==> src/rtl/pio_pkg.sv <==
// Shared definitions for the PIO instruction memory block.
//   INSTR_MEM_BASE : byte address of INSTR_MEM0 (words at +4*k)
//   SM_INSTR_BASE  : byte address of SM0_INSTR
//   SM_STRIDE      : byte distance between consecutive SMn_INSTR registers
//   DEPTH, DATA_W  : default program depth and instruction width
//   instr_t        : one instruction word
//   even_parity()  : parity bit that makes a stored word plus its bit even
package pio_pkg;

    localparam logic [11:0] INSTR_MEM_BASE = 12'h048;
    localparam logic [11:0] SM_INSTR_BASE  = 12'h0D8;
    localparam logic [11:0] SM_STRIDE      = 12'h018;

    localparam int DEPTH  = 32;
    localparam int DATA_W = 16;

    typedef logic [15:0] instr_t;

    function automatic logic even_parity(input instr_t w);
        return ^w;
    endfunction

endpackage

==> src/rtl/pio_force_reg.sv <==
// Forced-instruction register for one state machine.
// A write loads the holding register and raises flag for exactly the next
// cycle; jmp_data keeps the last written word until the next write.
// Ports:
//   clk, reset_n : clock, asynchronous active-low reset
//   wr_en        : one-cycle write strobe (already qualified by the bus decode)
//   wr_data      : instruction word to force
//   jmp_data     : held forced instruction
//   flag         : one-cycle pulse following each write
module pio_force_reg
    import pio_pkg::*;
(
    input  logic              clk,
    input  logic              reset_n,
    input  logic              wr_en,
    input  logic [DATA_W-1:0] wr_data,
    output logic [DATA_W-1:0] jmp_data,
    output logic              flag
);

    logic [DATA_W-1:0] jmp_q, jmp_d;
    logic              flag_q, flag_d;

    always_comb begin
        jmp_d  = jmp_q;
        flag_d = wr_en;
        if (wr_en) begin
            jmp_d = wr_data;
        end
    end

    always_ff @(posedge clk or negedge reset_n) begin
        if (!reset_n) begin
            jmp_q  <= '0;
            flag_q <= 1'b0;
        end else begin
            jmp_q  <= jmp_d;
            flag_q <= flag_d;
        end
    end

    assign jmp_data = jmp_q;
    assign flag     = flag_q;

endmodule

==> src/rtl/pio_instr_mem.sv <==
// PIO instruction memory with APB program loader and per-SM fetch ports.
// DEPTH words of DATA_W bits, written through INSTR_MEMk; each of NUM_SM
// fetch ports reads independently with one cycle of latency. Also hosts the
// SMn_INSTR forced-execution registers (one pio_force_reg per SM).
// Optional build macro PIO_MEM_PARITY_EN adds a stored even-parity bit per
// word and the parity_err output.
// Ports:
//   clk, reset_n                  : clock, asynchronous active-low reset
//   psel/penable/pwrite/paddr/pwdata : APB request (write-only register map)
//   prdata, pready, pslverr       : APB response (prdata always 0)
//   pc, rd                        : fetch address and request per SM
//   instr_data, instr_valid       : fetched word per SM, valid for one cycle
//   flag_abnormal, jmp_data       : forced-instruction pulse and word per SM
//   parity_err                    : (PIO_MEM_PARITY_EN) fetched word parity bad
module pio_instr_mem #(
    parameter int NUM_SM = 4,
    parameter int DEPTH  = 32,
    parameter int DATA_W = 16
) (
    input  logic                            clk,
    input  logic                            reset_n,
    input  logic                            psel,
    input  logic                            penable,
    input  logic                            pwrite,
    input  logic [11:0]                     paddr,
    input  logic [31:0]                     pwdata,
    output logic [31:0]                     prdata,
    output logic                            pready,
    output logic                            pslverr,
    input  logic [NUM_SM*$clog2(DEPTH)-1:0] pc,
    input  logic [NUM_SM-1:0]               rd,
    output logic [NUM_SM*DATA_W-1:0]        instr_data,
    output logic [NUM_SM-1:0]               instr_valid,
`ifdef PIO_MEM_PARITY_EN
    output logic [NUM_SM-1:0]               parity_err,
`endif
    output logic [NUM_SM-1:0]               flag_abnormal,
    output logic [NUM_SM*DATA_W-1:0]        jmp_data
);

    import pio_pkg::*;

    localparam int ADDR_W = $clog2(DEPTH);
`ifdef PIO_MEM_PARITY_EN
    localparam int MEM_W = DATA_W + 1;
`else
    localparam int MEM_W = DATA_W;
`endif
    localparam logic [11:0] MEM_END = INSTR_MEM_BASE + 12'(DEPTH * 4);

    logic [MEM_W-1:0]  mem_q [DEPTH];
    logic [MEM_W-1:0]  mem_d [DEPTH];
    logic [DATA_W-1:0] instr_data_q [NUM_SM];
    logic [DATA_W-1:0] instr_data_d [NUM_SM];
    logic [NUM_SM-1:0] instr_valid_q, instr_valid_d;
`ifdef PIO_MEM_PARITY_EN
    logic [NUM_SM-1:0] parity_err_q, parity_err_d;
`endif

    logic              wr_access;
    logic              mem_hit;
    logic [NUM_SM-1:0] sm_hit;
    logic [11:0]       mem_off;
    logic [ADDR_W-1:0] wr_idx;
    logic [MEM_W-1:0]  wr_word;
    logic              unused_bits;

    // Bus decode: only the APB access phase of a write can change state.
    always_comb begin
        wr_access = psel & penable & pwrite;
        mem_off   = paddr - INSTR_MEM_BASE;
        wr_idx    = mem_off[ADDR_W+1:2];
        mem_hit   = wr_access && (paddr >= INSTR_MEM_BASE) && (paddr < MEM_END)
                    && (paddr[1:0] == 2'b00);
        for (int n = 0; n < NUM_SM; n++) begin
            sm_hit[n] = wr_access && (paddr == SM_INSTR_BASE + SM_STRIDE * 12'(n));
        end
`ifdef PIO_MEM_PARITY_EN
        wr_word = {even_parity(pwdata[DATA_W-1:0]), pwdata[DATA_W-1:0]};
`else
        wr_word = pwdata[DATA_W-1:0];
`endif
    end

    assign pslverr     = wr_access & ~mem_hit & ~(|sm_hit);
    assign prdata      = '0;
    assign pready      = 1'b1;
    assign unused_bits = ^{pwdata[31:DATA_W], mem_off[11:ADDR_W+2], mem_off[1:0]};

    // Program store update.
    always_comb begin
        for (int i = 0; i < DEPTH; i++) begin
            mem_d[i] = mem_q[i];
        end
        if (mem_hit) begin
            mem_d[wr_idx] = wr_word;
        end
    end

    // Fetch ports. A write landing on the fetched address in the same cycle
    // is forwarded so the SM never sees the stale word.
    always_comb begin
        logic [ADDR_W-1:0] pc_n;
        logic [MEM_W-1:0]  word;
        pc_n = '0;
        word = '0;
        instr_valid_d = rd;
`ifdef PIO_MEM_PARITY_EN
        parity_err_d = '0;
`endif
        for (int n = 0; n < NUM_SM; n++) begin
            instr_data_d[n] = instr_data_q[n];
            pc_n = pc[n*ADDR_W +: ADDR_W];
            word = (mem_hit && (wr_idx == pc_n)) ? wr_word : mem_q[pc_n];
            if (rd[n]) begin
                instr_data_d[n] = word[DATA_W-1:0];
`ifdef PIO_MEM_PARITY_EN
                parity_err_d[n] = ^word;
`endif
            end
        end
    end

    always_ff @(posedge clk or negedge reset_n) begin
        if (!reset_n) begin
            for (int i = 0; i < DEPTH; i++) begin
                mem_q[i] <= '0;
            end
            for (int n = 0; n < NUM_SM; n++) begin
                instr_data_q[n] <= '0;
            end
            instr_valid_q <= '0;
`ifdef PIO_MEM_PARITY_EN
            parity_err_q  <= '0;
`endif
        end else begin
            for (int i = 0; i < DEPTH; i++) begin
                mem_q[i] <= mem_d[i];
            end
            for (int n = 0; n < NUM_SM; n++) begin
                instr_data_q[n] <= instr_data_d[n];
            end
            instr_valid_q <= instr_valid_d;
`ifdef PIO_MEM_PARITY_EN
            parity_err_q  <= parity_err_d;
`endif
        end
    end

    assign instr_valid = instr_valid_q;
`ifdef PIO_MEM_PARITY_EN
    assign parity_err  = parity_err_q;
`endif

    for (genvar n = 0; n < NUM_SM; n++) begin : g_sm
        assign instr_data[n*DATA_W +: DATA_W] = instr_data_q[n];

        pio_force_reg u_force (
            .clk      (clk),
            .reset_n  (reset_n),
            .wr_en    (sm_hit[n]),
            .wr_data  (pwdata[DATA_W-1:0]),
            .jmp_data (jmp_data[n*DATA_W +: DATA_W]),
            .flag     (flag_abnormal[n])
        );
    end

endmodule
==> config.mk <==
export PLATFORM = ihp-sg13g2
export DESIGN_NAME = pio_instr_mem
export DESIGN_NICKNAME = d
export VERILOG_FILES = /design/src/rtl/pio_pkg.sv /design/src/rtl/pio_force_reg.sv /design/src/rtl/pio_instr_mem.sv
export SDC_FILE = /design/constraint.sdc
export NUM_CORES = 1
export LEC_CHECK = 0
export ABC_AREA = 0
export BUFFER_PORTS_ARGS = -buffer_cell sg13g2_buf_2
export CORE_AREA = 30 30 511 514
export CTS_BUF_LIST = sg13g2_buf_8
export CTS_CLUSTER_DIAMETER = 100
export CTS_CLUSTER_SIZE = 5
export DETAILED_ROUTE_END_ITERATION = 10
export DIE_AREA = 0 0 541 544
export MAX_ROUTING_LAYER = Metal4
export PLACE_DENSITY_LB_ADDON = 0.3
export SETUP_SLACK_MARGIN = 0.5
export SYNTH_ARGS = -nofsm -noshare
export SYNTH_HDL_FRONTEND = slang
export SYNTH_SLANG_ARGS = --single-unit
==> constraint.sdc <==
create_clock -name clk -period 2.2 [get_ports clk]
set_input_delay 0.22 -clock clk [delete_from_list [all_inputs] [get_ports clk]]
set_output_delay 0.22 -clock clk [all_outputs]
set_load 0.02 [all_outputs]
==> metrics.yaml <==
hold_viol: 0
crit_fanout: 8
hpwl_microns: 176000
grt_use_total_pct: 13.3
fp-row-count: 127
stdcell_count: 3738
start_kind: "input pin"
die_h_microns: 544
cp.arrival_ps: 2090
cp.required_ps: 2530
cts_tree: "built"
endpoint_kind: "register"
syn_avg_cell_area_sq_um: 22.8
min_from: "pwdata[5]"
grt_pass1_vias: 31300
drt_wl_total_microns: 226000
cp_slowest_cell: "nand2b_1"
ys_seq_area_share_pct: 39.4
cp_top_family: "simple AND/OR/NAND/NOR gates"
fin_nets: 3795
rsz0062_at_grt: "yes"
io_pins: 243
relSlewSlack_pct: 79.7
max-cap-violations: 0
rrSetupSlack_ps: 780
overflow: 0
htreeDepth: 5
synth_area_sq_um: 80500
clock_latency_ps: 470
area_delta_synth_final_pct: 6.59
drcViolationCount: 0
synthCells: 3537
vias: 29900
initial_utilization_pct: 34.9
holdPathEnd: "mem_q[325]"
hold_ws_ps: 95.1
slowest_delay_ps: 340
tightestPinTransition_ps: 508
finClkSkew_ps: 21.5
synth_seq_cells: 648
violations: "fanout limit"
clk_path_buf_depth: 4
period_minus_slack_ps: 1750
globalplace.congestion: 0.668
antenna_found_initial: 4
cts_num_sinks: 648
clock_tree.root_cell: "buf_8"
die_w_microns: 541
r2r-start: "mem_q[212]"
clk_pin_slew_worst_paths_ps: 30
ant_nets: 0
grt_max_degree: 17
power_leakage_nw: 9620
path_cells: "buf_2 > or3_1 > a21oi_2 > o21ai_1 > nor4_2 > buf_1 > nand2b_1 > buf_2 > mux2_1"
dp_slack_ps: -63.2
clkPwrFrac_pct: 35.3
fin_crit_sh_pct: 79.8
die-area_sq_um: 294000
finalSetupViolCount: 0
tns_ps: 0
p_sw_w: 0.00510
vias_per_cell: 8.01
min_path_cells: 2
status: "finished, violations left"
fin_ws_ps: 445
routedWlPerCell_microns: 60.6
fmax_mhz: 570
n_tap_cell: 0
sw_frac_of_total_pct: 17.6
pwr-share-seq_pct: 55.4
min_path_type: "in -> reg"
crit_top_cell: "buf_2"
cts_setup_buffers: 0
cts_made_buffers: 182
fin_total_pwr_w: 0.0289
critPathBufInv: 3
rr_worst_depth: 6
drtPass1Iterations: 6
power.share.combinational_pct: 9.3
core_sq_um: 231000
powerDensity_nw_per_um2: 337
r2r-end: "instr_data[36]"
crit_type: "in -> reg"
drtIter0Drc: 2010
drive_gt1_share_pct: 17.3
p_int_w: 0.0238
peakVddDrop_uv: 7260
grt_pass1_wl_microns: 309000
yosysWarnings: 1
port_buffers: 193
yosysUniqueCellTypes: 37
dpl.cell_count: 3519
drv_fanout: 1
drv_slew: 0
[stage by stage]
step                instance area (sq um)  utilization, %
floorplan                           80800               -
global placement                    81000            35.1
detailed placement                  81000            35.1
CTS                                 85800            37.2
global route                        85900            37.2
finish                              85900            37.2
[flip-flops by register name, summed over array words and instances (netlist names)]
| name | flops |
|---|---|
| g_sm.u_force.flag | 4 |
| g_sm.u_force.jmp_data | 64 |
| mem_q | 512 |
| instr_data | 64 |
| instr_valid | 4 |
[Yosys cell counts]
| cell type | instances | share of area (%) |
|---|---|---|
| nor2b_1 | 65 | 0.73 |
| nand3b_1 | 2 | 0.032 |
| a21oi_1 | 54 | 0.61 |
| or2_1 | 2 | 0.023 |
| buf_1 | 701 | 6.3 |
| nor3_1 | 13 | 0.15 |
| o21ai_1 | 145 | 1.6 |
| nand4_1 | 5 | 0.068 |
| a21oi_2 | 1 | 0.018 |
| and3_1 | 8 | 0.13 |
| buf_4 | 63 | 1.1 |
| and4_1 | 3 | 0.054 |
| nand3_1 | 12 | 0.14 |
| buf_8 | 35 | 1.0 |
| nor3_2 | 3 | 0.061 |
| a221oi_1 | 8 | 0.14 |
| a22oi_1 | 38 | 0.51 |
| nand2b_1 | 67 | 0.75 |
| nor4_1 | 16 | 0.22 |
| mux2_1 | 734 | 17 |
| and2_1 | 14 | 0.16 |
| mux4_1 | 559 | 26 |
| buf_16 | 3 | 0.17 |
| or3_1 | 3 | 0.047 |
| nor2_1 | 88 | 0.79 |
| xor2_1 | 2 | 0.036 |
| tielo | 1 | 0.0090 |
| nor4_2 | 1 | 0.027 |
| inv_1 | 25 | 0.17 |
| xnor2_1 | 11 | 0.20 |
| dfrbpq_1 | 648 | 39 |
| inv_2 | 1 | 0.0090 |
| buf_2 | 137 | 1.5 |
| a21o_1 | 3 | 0.047 |
| nand2_1 | 57 | 0.51 |
| tiehi | 1 | 0.0090 |
| or4_1 | 8 | 0.14 |
[cell usage in the layout, fill, tap and decap left out, drive strengths merged, types with 3 or more instances in the layout]
cell         count
a22oi           38
and2            14
nand2b          67
nor2b           65
mux4           559
nand2           57
or3              3
buf           1080
antennanp        3
or4              8
nor4            17
nor2            88
nand4            5
and3             8
xnor2           11
o21ai          145
and4             3
tielo           32
nor3            16
mux2           734
inv             33
nand3           12
a21oi           55
a21o             3
dlygate4sd3     19
a221oi           8
dfrbpq         648
[kinds of logic after synthesis]
logic type	after synthesis	share of synthesized area [%]
buffers and inverters	965	10.4
AO/OA/AOI/OAI	249	2.96
AND/OR/NAND/NOR	367	4.03
XOR/XNOR	13	0.234
other	2	0.0180
multiplexers	1293	43.0
flip-flops	648	39.4
[timing repair]
action,in CTS,in global routing
endpoints found under the hold margin,59,3
gates resized for setup,2,1
setup endpoints to repair,23,28
hold buffers,18,1
[power by group through the flow]
stage	Combinational, W	Clock (W)	Sequential [W]
floorplan	0.00182	0	0.0162
global placement	0.00266	0	0.0162
detailed placement	0.00266	0	0.0162
CTS	0.00269	0.0102	0.0160
global route	0.00282	0.0107	0.0160
finish	0.00270	0.0102	0.0160
[worst max-delay path by stage]
stage,depth (start not counted),to,startpoint
floorplan,13,mem_q[472],paddr[4]
global placement,8,mem_q[42],paddr[4]
detailed placement,8,mem_q[42],paddr[4]
CTS,9,mem_q[150],paddr[4]
global route,9,mem_q[23],paddr[4]
finish,9,mem_q[22],paddr[4]
[area by class of cell]
type / instances / area (sq um)
tie: 33 / 240
antenna: 3 / 16.3
fill: 13800 / 145000
inverter: 26 / 143
timing repair buffer: 909 / 8740
multi-input combinational: 1922 / 40500
sequential: 648 / 31700
clock inverter: 7 / 39.9
clock buffer: 190 / 4480
[per-layer routing]
| layer | wire length (microns) | part of all wire [%] | global-route usage, % | up-vias |
|---|---|---|---|---|
| Metal4 | 7810 | 3.5 | 0.265 | 0 |
| Metal2 | 107000 | 47 | 21.6 | 14900 |
| Metal3 | 112000 | 49 | 17.1 | 821 |
| Metal1 | - | - | - | 14200 |
| Metal5 | 0 | 0 | - | - |
No activity file was read; power rests on OpenSTA's default activity.
